==> src/rtl/comparador_pkg.sv <==
// -----------------------------------------------------------------------------
// comparador_pkg
// Shared definitions for the bit-serial magnitude comparator:
//   - FSM state encoding (IDLE / RUN / DONE)
//   - two-bit present-state result codes carried from cell to cell
//   - small helper used when deciding whether a comparison is settled
// -----------------------------------------------------------------------------
package comparador_pkg;

   typedef enum logic [1:0] {
      ST_IDLE = 2'd0,
      ST_RUN  = 2'd1,
      ST_DONE = 2'd2
   } state_t;

   // Present-state codes; RES_EQ must stay all-zero so a cleared register
   // reads as "no difference seen yet".
   localparam logic [1:0] RES_EQ = 2'b00;
   localparam logic [1:0] RES_GT = 2'b01;
   localparam logic [1:0] RES_LT = 2'b10;

   // True once a present-state code carries a strict ordering.
   function automatic logic res_decided(input logic [1:0] p);
      logic r;
      if (p != RES_EQ) begin
         r = 1'b1;
      end else begin
         r = 1'b0;
      end
      return r;
   endfunction

endpackage : comparador_pkg

==> src/rtl/celda_serial.sv <==
// -----------------------------------------------------------------------------
// celda_serial
// Purely combinational comparator bit-cell.
// Ports:
//   p          [1:0] present state (RES_EQ / RES_GT / RES_LT)
//   a, b             operand bits of the current position
//   lock_first       1: first difference locks the result (MSB-first scan)
//                    0: every difference overrides (LSB-first scan)
//   p_next     [1:0] next present state
// -----------------------------------------------------------------------------
module celda_serial
   import comparador_pkg::*;
(
   input  logic [1:0] p,
   input  logic       a,
   input  logic       b,
   input  logic       lock_first,
   output logic [1:0] p_next
);

   logic differ_s;
   logic may_update_s;

   // A difference only counts if no earlier one has locked the result.
   always_comb begin
      differ_s     = a ^ b;
      may_update_s = 1'b0;
      if (lock_first) begin
         may_update_s = (p == RES_EQ) ? 1'b1 : 1'b0;
      end else begin
         may_update_s = 1'b1;
      end
   end

   // Cell rule: a differing bit pair sets the ordering by the A bit.
   always_comb begin
      p_next = p;
      if (differ_s && may_update_s) begin
         p_next = a ? RES_GT : RES_LT;
      end else begin
         p_next = p;
      end
   end

endmodule : celda_serial

==> src/rtl/comparador_serial.sv <==
// -----------------------------------------------------------------------------
// comparador_serial
// Bit-serial magnitude comparator: one bit pair per clock, scanning either
// LSB-first (MSB_FIRST = 0) or MSB-first (MSB_FIRST = 1).
// Optional macro COMPARADOR_EARLY_EXIT_EN: with MSB_FIRST = 1 the run ends
// on the first differing bit; it has no effect for LSB-first scans.
// Ports:
//   clk              rising-edge clock
//   rst              synchronous active-high reset
//   start            request; accepted only in IDLE
//   A, B     [N-1:0] operands, captured on the accepted start edge
//   busy             high while bits are being consumed
//   done             one-cycle pulse when gt/eq/lt/Z become valid
//   gt, eq, lt       three-way result (one-hot while valid)
//   Z                A >= B
// -----------------------------------------------------------------------------
module comparador_serial
   import comparador_pkg::*;
#(
   parameter int N         = 8,
   parameter int MSB_FIRST = 0
) (
   input  logic         clk,
   input  logic         rst,
   input  logic         start,
   input  logic [N-1:0] A,
   input  logic [N-1:0] B,
   output logic         busy,
   output logic         done,
   output logic         gt,
   output logic         eq,
   output logic         lt,
   output logic         Z
);

   localparam int            CW        = $clog2(N) + 1;
   localparam logic [CW-1:0] CNT_LAST  = CW'(N - 1);
   localparam logic [CW-1:0] CNT_MAX   = CW'(N);
   localparam logic          LOCK_MODE = (MSB_FIRST != 0) ? 1'b1 : 1'b0;

   state_t        state_r;
   state_t        state_next_s;
   logic [N-1:0]  a_sh_r;
   logic [N-1:0]  b_sh_r;
   logic [N-1:0]  a_shift_s;
   logic [N-1:0]  b_shift_s;
   logic [1:0]    p_r;
   logic [1:0]    p_next_s;
   logic [CW-1:0] cnt_r;
   logic          a_bit_s;
   logic          b_bit_s;
   logic          last_bit_s;
   logic          early_s;
   logic          finish_s;
   logic          accept_s;
   logic          busy_r;
   logic          done_r;
   logic          gt_r;
   logic          eq_r;
   logic          lt_r;
   logic          z_r;

   celda_serial u_celda (
      .p          (p_r),
      .a          (a_bit_s),
      .b          (b_bit_s),
      .lock_first (LOCK_MODE),
      .p_next     (p_next_s)
   );

   // Pick the bit pair at the scan end and prepare the shifted operands.
   always_comb begin
      a_bit_s   = 1'b0;
      b_bit_s   = 1'b0;
      a_shift_s = a_sh_r;
      b_shift_s = b_sh_r;
      if (LOCK_MODE) begin
         a_bit_s   = a_sh_r[N-1];
         b_bit_s   = b_sh_r[N-1];
         a_shift_s = {a_sh_r[N-2:0], 1'b0};
         b_shift_s = {b_sh_r[N-2:0], 1'b0};
      end else begin
         a_bit_s   = a_sh_r[0];
         b_bit_s   = b_sh_r[0];
         a_shift_s = {1'b0, a_sh_r[N-1:1]};
         b_shift_s = {1'b0, b_sh_r[N-1:1]};
      end
   end

`ifdef COMPARADOR_EARLY_EXIT_EN
   // MSB-first: once the ordering is locked the remaining bits cannot change it.
   always_comb begin
      if (LOCK_MODE && res_decided(p_next_s)) begin
         early_s = 1'b1;
      end else begin
         early_s = 1'b0;
      end
   end
`else
   assign early_s = 1'b0;
`endif

   // Run-termination and start-acceptance conditions.
   always_comb begin
      last_bit_s = (cnt_r == CNT_LAST) ? 1'b1 : 1'b0;
      finish_s   = (state_r == ST_RUN) && (last_bit_s || early_s);
      accept_s   = (state_r == ST_IDLE) && start;
   end

   // FSM state register.
   always_ff @(posedge clk) begin
      if (rst) begin
         state_r <= ST_IDLE;
      end else begin
         state_r <= state_next_s;
      end
   end

   // FSM next-state logic.
   always_comb begin
      state_next_s = state_r;
      case (state_r)
         ST_IDLE: begin
            if (start) begin
               state_next_s = ST_RUN;
            end else begin
               state_next_s = ST_IDLE;
            end
         end
         ST_RUN: begin
            if (finish_s) begin
               state_next_s = ST_DONE;
            end else begin
               state_next_s = ST_RUN;
            end
         end
         ST_DONE: begin
            state_next_s = ST_IDLE;
         end
         default: begin
            state_next_s = ST_IDLE;
         end
      endcase
   end

   // Datapath: operand shift registers, present state and bit counter.
   always_ff @(posedge clk) begin
      if (rst) begin
         a_sh_r <= '0;
         b_sh_r <= '0;
         p_r    <= RES_EQ;
         cnt_r  <= '0;
      end else begin
         case (state_r)
            ST_IDLE: begin
               if (start) begin
                  a_sh_r <= A;
                  b_sh_r <= B;
                  p_r    <= RES_EQ;
                  cnt_r  <= '0;
               end else begin
                  a_sh_r <= a_sh_r;
                  b_sh_r <= b_sh_r;
                  p_r    <= p_r;
                  cnt_r  <= cnt_r;
               end
            end
            ST_RUN: begin
               a_sh_r <= a_shift_s;
               b_sh_r <= b_shift_s;
               p_r    <= p_next_s;
               // Saturate at N; the counter never wraps.
               if (cnt_r != CNT_MAX) begin
                  cnt_r <= cnt_r + CW'(1);
               end else begin
                  cnt_r <= cnt_r;
               end
            end
            default: begin
               a_sh_r <= a_sh_r;
               b_sh_r <= b_sh_r;
               p_r    <= p_r;
               cnt_r  <= cnt_r;
            end
         endcase
      end
   end

   // Registered handshake and result outputs.
   always_ff @(posedge clk) begin
      if (rst) begin
         busy_r <= 1'b0;
         done_r <= 1'b0;
         gt_r   <= 1'b0;
         eq_r   <= 1'b0;
         lt_r   <= 1'b0;
         z_r    <= 1'b0;
      end else begin
         busy_r <= (state_next_s == ST_RUN) ? 1'b1 : 1'b0;
         done_r <= finish_s;
         if (accept_s) begin
            // A new comparison invalidates the previous result.
            gt_r <= 1'b0;
            eq_r <= 1'b0;
            lt_r <= 1'b0;
            z_r  <= 1'b0;
         end else if (finish_s) begin
            gt_r <= (p_next_s == RES_GT) ? 1'b1 : 1'b0;
            eq_r <= (p_next_s == RES_EQ) ? 1'b1 : 1'b0;
            lt_r <= (p_next_s == RES_LT) ? 1'b1 : 1'b0;
            z_r  <= (p_next_s != RES_LT) ? 1'b1 : 1'b0;
         end else begin
            gt_r <= gt_r;
            eq_r <= eq_r;
            lt_r <= lt_r;
            z_r  <= z_r;
         end
      end
   end

   assign busy = busy_r;
   assign done = done_r;
   assign gt   = gt_r;
   assign eq   = eq_r;
   assign lt   = lt_r;
   assign Z    = z_r;

endmodule : comparador_serial

==> config.mk <==
export PLATFORM = asap7
export DESIGN_NAME = comparador_serial
export DESIGN_NICKNAME = d
export VERILOG_FILES = /design/src/rtl/comparador_pkg.sv /design/src/rtl/celda_serial.sv /design/src/rtl/comparador_serial.sv
export SDC_FILE = /design/constraint.sdc
export NUM_CORES = 1
export LEC_CHECK = 0
export ABC_AREA = 1
export BUFFER_PORTS_ARGS = -buffer_cell BUFx3_ASAP7_75t_R
export CAP_MARGIN = 20
export CELL_PAD_IN_SITES_DETAIL_PLACEMENT = 0
export CELL_PAD_IN_SITES_GLOBAL_PLACEMENT = 1
export CORE_MARGIN = 2
export CORE_UTILIZATION = 40
export CORNER = BC
export DETAILED_ROUTE_END_ITERATION = 10
export MAX_ROUTING_LAYER = M5
export PLACE_DENSITY = 0.8
export SLEW_MARGIN = 5
export SYNTH_ARGS = -nofsm -noshare
export SYNTH_HDL_FRONTEND = slang
export SYNTH_SLANG_ARGS = --single-unit
export TNS_END_PERCENT = 100
==> constraint.sdc <==
# times in ps, capacitances in fF
create_clock -name clk -period 184 [get_ports clk]
set_clock_uncertainty 15 [all_clocks]
set_input_delay 18.4 -clock clk [delete_from_list [all_inputs] [get_ports clk]]
set_output_delay 18.4 -clock clk [all_outputs]
set_load 1 [all_outputs]
==> summary.txt, run 1 <==
Run status = completed
Hold WC Path Type = in2reg
First-pass DRT Iterations = 3
Fill cells = 299
Port buffer count = 24
Drc violations = 0
Final core utilization = 0.543
Fin Hold WS = 0.789 ps
Ant diodes = 0
Postcts setup bufs = 0
Avg Inst Size Synth = 0.131 sq um
Synthesized instance count = 179
Critical path endpoint = a_sh_r[7]
M4 routed WL = 17 um
Per-cell routed wire length = 1.33 um
Worst r2r path cells = 6
Initial Utilization = 0.426
Worst path depth = 6
CTS root buf = BUFx2
Count of final setup violators = 0
Worst-path clk slew = 36 ps
Peak VDD IR = 0.00463 V
Sequential share of the synthesized area = 0.348
WL M2 = 155 um
Total grt overflow = 0
Core area = 55.1 sq um
Synthesis-to-layout area growth = 27.5%
RePlAce Congestion = 0.569
Worst-margin pin slew = 52.8 ps
First-pass GRT wire length = 707 um
Yosys cell types = 23
Largest net degree at the start of global routing = 33
CTS buffer count = 3
RSZ-0062 raised after global routing = false
TritonCTS clock tree = done
Critical R2R Capture = a_sh_r[7]
Hold_buf cts = 37
WP data required = 206 ps
Syn_nets = 198
Total GRT Usage = 0.0504
Kind of cell adding the most delay to the critical path = buffers and inverters
Crit path time final = 174 ps
DP HPWL = 306 um
Hold Violations, Final = 0
Reg-to-Reg Start = done
Vias = 1616
ANT nets after route = 0
Placement row count = 27
Startpoint types = flop
M3 Routed Length = 200 um
Largest fanout on the critical path = 6
Vias in the first global route = 1679
Vias per cell = 5.46
CP startpoint = done
H-Tree Depth = 1
Power Density = 16200 nW/um^2
Total die area = 136 sq um
# clock sinks = 28
Layout cell share with drive strength beyond 1 = 0.376
Arrival time at the worst endpoint = 196 ps
Final Cycle Share = 0.947
Clk buf depth = 2
Setup TNS = 0 ps
Leakage power = 0.0167 uW
Post-Place Setup Slack = 13.7 ps
DRT Wirelength = 395 um
Fmax = 5740 MHz
FF/Latch Area = 8.16 sq um
CP Capture Type = flop
Worst Slack Setup Final = 9.72 ps
Die height = 11.7 um
Ports = 25
Mapped Area = 23.5 sq um
Max stage delay on crit path = 53 ps
Die X = 11.7 um
Multi-input logic area = 13.3 sq um
Flops & latches, synth = 28
Worst-skew pair later-pin latency = 39 ps
CP max-delay cell = DFFHQNx1
Worst path bufs/invs = 3
DR iter-0 viols = 38
Yosys warns = 1
Kind of critical path = reg2reg
Pins over their slew limit = 0
Max_slew headroom = 0.835
# nets final = 262
R2R Setup Slk = 10 ps
Post-cts resize count = 0
Cells along the critical path = BUFx3 -> NAND3x2 -> INVx1 -> AOI22x1 -> BUFx2 -> NOR2x1
Max Cap Viol = 0
-- sequential cells by signal, indices dropped and copies added (netlist names) --
register and flops:
a_sh_r 8, b_sh_r 8, cnt_r 4, p_r 2
Z 1, busy 1, done 1, eq 1
gt 1, lt 1
-- cells in the mapped netlist (all sizes together) --
| library cell | n | area, sq um |
|---|---|---|
| AO21 | 17 | 1.49 |
| NAND3 | 5 | 0.933 |
| BUF | 9 | 1.01 |
| AOI211 | 12 | 2.10 |
| DFFHQN | 28 | 8.16 |
| OAI21 | 9 | 1.05 |
| OA21 | 3 | 0.306 |
| NOR2 | 36 | 3.27 |
| INV | 20 | 0.962 |
| AND2 | 7 | 0.612 |
| AOI21 | 14 | 1.63 |
| NAND2 | 16 | 1.57 |
| AOI22 | 2 | 0.292 |
| OR3 | 1 | 0.0875 |
-- cells in the final DEF (no fill, tap or decap), drive strengths merged --
cell type,count
OAI21,9
OA21,3
AND2,7
NAND3,5
OR3,1
AOI21,14
AOI211,12
DFFHQN,28
AO21,17
NAND2,16
INV,21
NOR2,36
AOI22,2
BUF,71
-- per-stage QoR --
| stage | area (sq um) | instances | power, uW |
|---|---|---|---|
| floorplan | 23.5 | 179 | 361 |
| global placement | 26.9 | 255 | 378 |
| detailed placement | 26.9 | 255 | 380 |
| CTS | 29.9 | 296 | 491 |
| global route | 29.9 | 296 | 503 |
| finish | 29.9 | 296 | 486 |
-- report_power, final --
part	switching, uW	internal [uW]	total, uW	leakage, uW
Combinational	69.1	61.5	131	0.0119
Sequential	11.8	246	258	0.00454
Clock	71.4	25.9	97.3	0.000179
-- cells by family (layout without fill, tap and decap cells) --
family                 after synthesis  in the layout  synth area share
AOI/OAI and AO/OA                   57             57             0.293
buffers and inverters               29             92            0.0839
DFF                                 28             28             0.348
and+or+nand+nor                     65             65             0.276
-- routing by layer --
metal | up-vias | global-route usage | share of wire
M1 | 709 | - | -
M2 | 840 | 0.0788 | 0.39
M3 | 46 | 0.0813 | 0.51
M4 | 21 | 0.0129 | 0.043
M5 | 0 | 0.0139 | 0.053
M6 | 0 | - | 0
M7 | - | - | 0
-- worst min path at each step --
stage	cells past startpoint	from	end	slack [ps]
after global routing	5	B[0]	b_sh_r[0]	1
after floorplan	2	A[7]	a_sh_r[7]	4
final	5	B[0]	b_sh_r[0]	0.8
after detailed placement	3	B[7]	b_sh_r[7]	17
after CTS	5	B[2]	b_sh_r[2]	0.2
after global placement	3	A[7]	a_sh_r[7]	17
-- area by class of cell --
| type | count | area share |
|---|---|---|
| clock inverters | 1 | 0.00244 |
| flip-flops and latches | 28 | 0.273 |
| multi-input cells | 122 | 0.446 |
| repair buffers | 68 | 0.187 |
| clock buffers | 3 | 0.00731 |
| well taps | 54 | 0.0526 |
| inverters | 20 | 0.0322 |
-- worst register-to-register path: cells and delay by family (launching register included) --
kind,cells,stage delay [ps]
simple gates,2,24
compound gates,1,16
buf+inv,3,63
flops,1,53
Power figures use the tool's default switching activity.
==> run 2: changes to the inputs <==
--- a/config.mk
+++ b/config.mk
@@ -11,11 +11,11 @@
 export CELL_PAD_IN_SITES_DETAIL_PLACEMENT = 0
 export CELL_PAD_IN_SITES_GLOBAL_PLACEMENT = 1
 export CORE_MARGIN = 2
-export CORE_UTILIZATION = 40
+export CORE_UTILIZATION = 39
 export CORNER = BC
 export DETAILED_ROUTE_END_ITERATION = 10
 export MAX_ROUTING_LAYER = M5
-export PLACE_DENSITY = 0.8
+export PLACE_DENSITY = 0.78
 export SLEW_MARGIN = 5
 export SYNTH_ARGS = -nofsm -noshare
 export SYNTH_HDL_FRONTEND = slang
==> summary.txt, run 2 (same netlist as run 1, synthesis figures left out) <==
CP Capture Type = flop
Psw = 155 uW
Worst path bufs/invs = 1
Core area = 58.0 sq um
WL M2 = 177 um
M4 routed WL = 10 um
Ports = 25
CTS root buf = BUFx2
Synthesis-to-layout area growth = 30.2%
Arrival time at the worst endpoint = 184 ps
DRT Wirelength = 401 um
Max stage delay on crit path = 62 ps
RePlAce Congestion = 0.571
First-pass GRT wire length = 696 um
Vias = 1628
Setup TNS = 0 ps
Post-route design area = 30.6 sq um
ANT nets after route = 0
TritonCTS clock tree = done
CTS buffer count = 3
Fmax = 5890 MHz
Final core utilization = 0.527
Layout cell share with drive strength beyond 1 = 0.400
Total die area = 138 sq um
Total grt overflow = 0
First-pass DRT Iterations = 2
Clock Power Share = 0.217
Die X = 11.8 um
Cells along the critical path = NAND2x2 -> BUFx6f -> AOI211x1 -> NOR2x1
Leakage power = 0.0170 uW
Post-Place Setup Slack = 12.0 ps
Kind of critical path = reg2reg
Vias per cell = 5.32
Area after DPL = 27.0 sq um
Vias in the first global route = 1682
H-Tree Depth = 1
DR iter-0 viols = 16
Drc violations = 0
Run status = completed
Die height = 11.8 um
CP max-delay cell = DFFHQNx2
Worst-margin pin slew = 50.3 ps
DP HPWL = 292 um
Internal = 346 uW
Peak VDD IR = 0.00398 V
RSZ-0062 raised after global routing = false
Part of the power in registers = 0.515
Pins over their slew limit = 0
Max_slew headroom = 0.843
M3 Routed Length = 183 um
Top Registers = a_sh_r x8, b_sh_r x8, cnt_r x4
# nets final = 270
Hold WC Path Type = in2reg
Max Cap Viol = 0
Worst Slack Setup Final = 14.1 ps
Fill cells = 314
Port buffer count = 24
Sw Share = 0.309
Worst-path clk slew = 36 ps
Final Cycle Share = 0.923
Total GRT Usage = 0.0494
Crit path time final = 170 ps
Clk buf depth = 2
Power Density = 16400 nW/um^2
Postcts setup bufs = 0
Ant diodes = 0
Initial Utilization = 0.405
Commonest non-fill, non-tap cell in the layout = BUFx2
WP data required = 198 ps
Hold Violations, Final = 0
Kind of cell adding the most delay to the critical path = flip-flops
Largest fanout on the critical path = 23
Largest net degree at the start of global routing = 29
Per-cell routed wire length = 1.31 um
Worst-skew pair later-pin latency = 39 ps
Most frequent cells in the layout = BUFx2, NOR2x1, BUFx3
# clock sinks = 28
Startpoint types = flop
Placement row count = 28
Count of final setup violators = 0
Logic pwr share = 0.268
## run 2: cell types whose count changed in the layout (fill, tap and decap cells not counted), sizes merged
cell / before / now
BUF: 71 / 80
INV: 21 / 20
## run 2: timing repair
action / in CTS / in global routing
resized for setup: 0 / 1
endpoints found under the setup margin: 0 / 7
hold endpoints to repair: 26 / 0
hold buffers: 44 / 0
## run 2: path summary, 6_finish.rpt
kind,from,endpoint,slack (ps),depth (start not counted)
worst max-delay path,done,b_sh_r[4],14,4
worst min-delay path,B[0],b_sh_r[0],0.7,5
worst max register to register,done,b_sh_r[4],14,4
worst min register to register,eq,eq,33,3
## run 2: power by group through the flow
stage	clock, uW	combinational (uW)	sequential, uW
after floorplan	0	97.0	264
after global placement	0	114	266
after detailed placement	0	114	266
after CTS	112	135	258
after global routing	117	142	259
final	109	134	258
## run 2: area by class of cell
cell class,count,area [sq um],area share
flip-flops and latches,28,8.18,0.268
repair buffers,76,6.12,0.200
multi-input cells,122,13.3,0.436
clock buffers,4,0.335,0.0110
inverters,20,0.962,0.0315
well taps,56,1.63,0.0534
## run 2: worst reg2reg max path, delay by kind of cell, from the launching register on
kind,cells,stage delay [ps]
AO/OA/AOI/OAI,1,25
buffers and inverters,1,26
flip-flops,1,62
AND/OR/NAND/NOR,2,32
## run 2: metrics by stage
stage / hold slack (ps) / power, uW / std cells
3_3_place_gp: 16.8 / 381 / 258
2_1_floorplan: 4.25 / 361 / 179
5_1_grt: 0.110 / 519 / 306
3_5_place_dp: 16.5 / 381 / 258
4_1_cts: 0.0828 / 506 / 306
6_report: 0.667 / 501 / 306
## run 2: layer usage
| metal | GRT usage | vias to the layer above | share of wire |
|---|---|---|---|
| M1 | - | 725 | - |
| M2 | 0.0853 | 850 | 0.44 |
| M3 | 0.0725 | 34 | 0.46 |
| M4 | 0.00494 | 19 | 0.025 |
| M5 | 0.0224 | 0 | 0.072 |
| M6 | - | 0 | 0 |
| M7 | - | - | 0 |
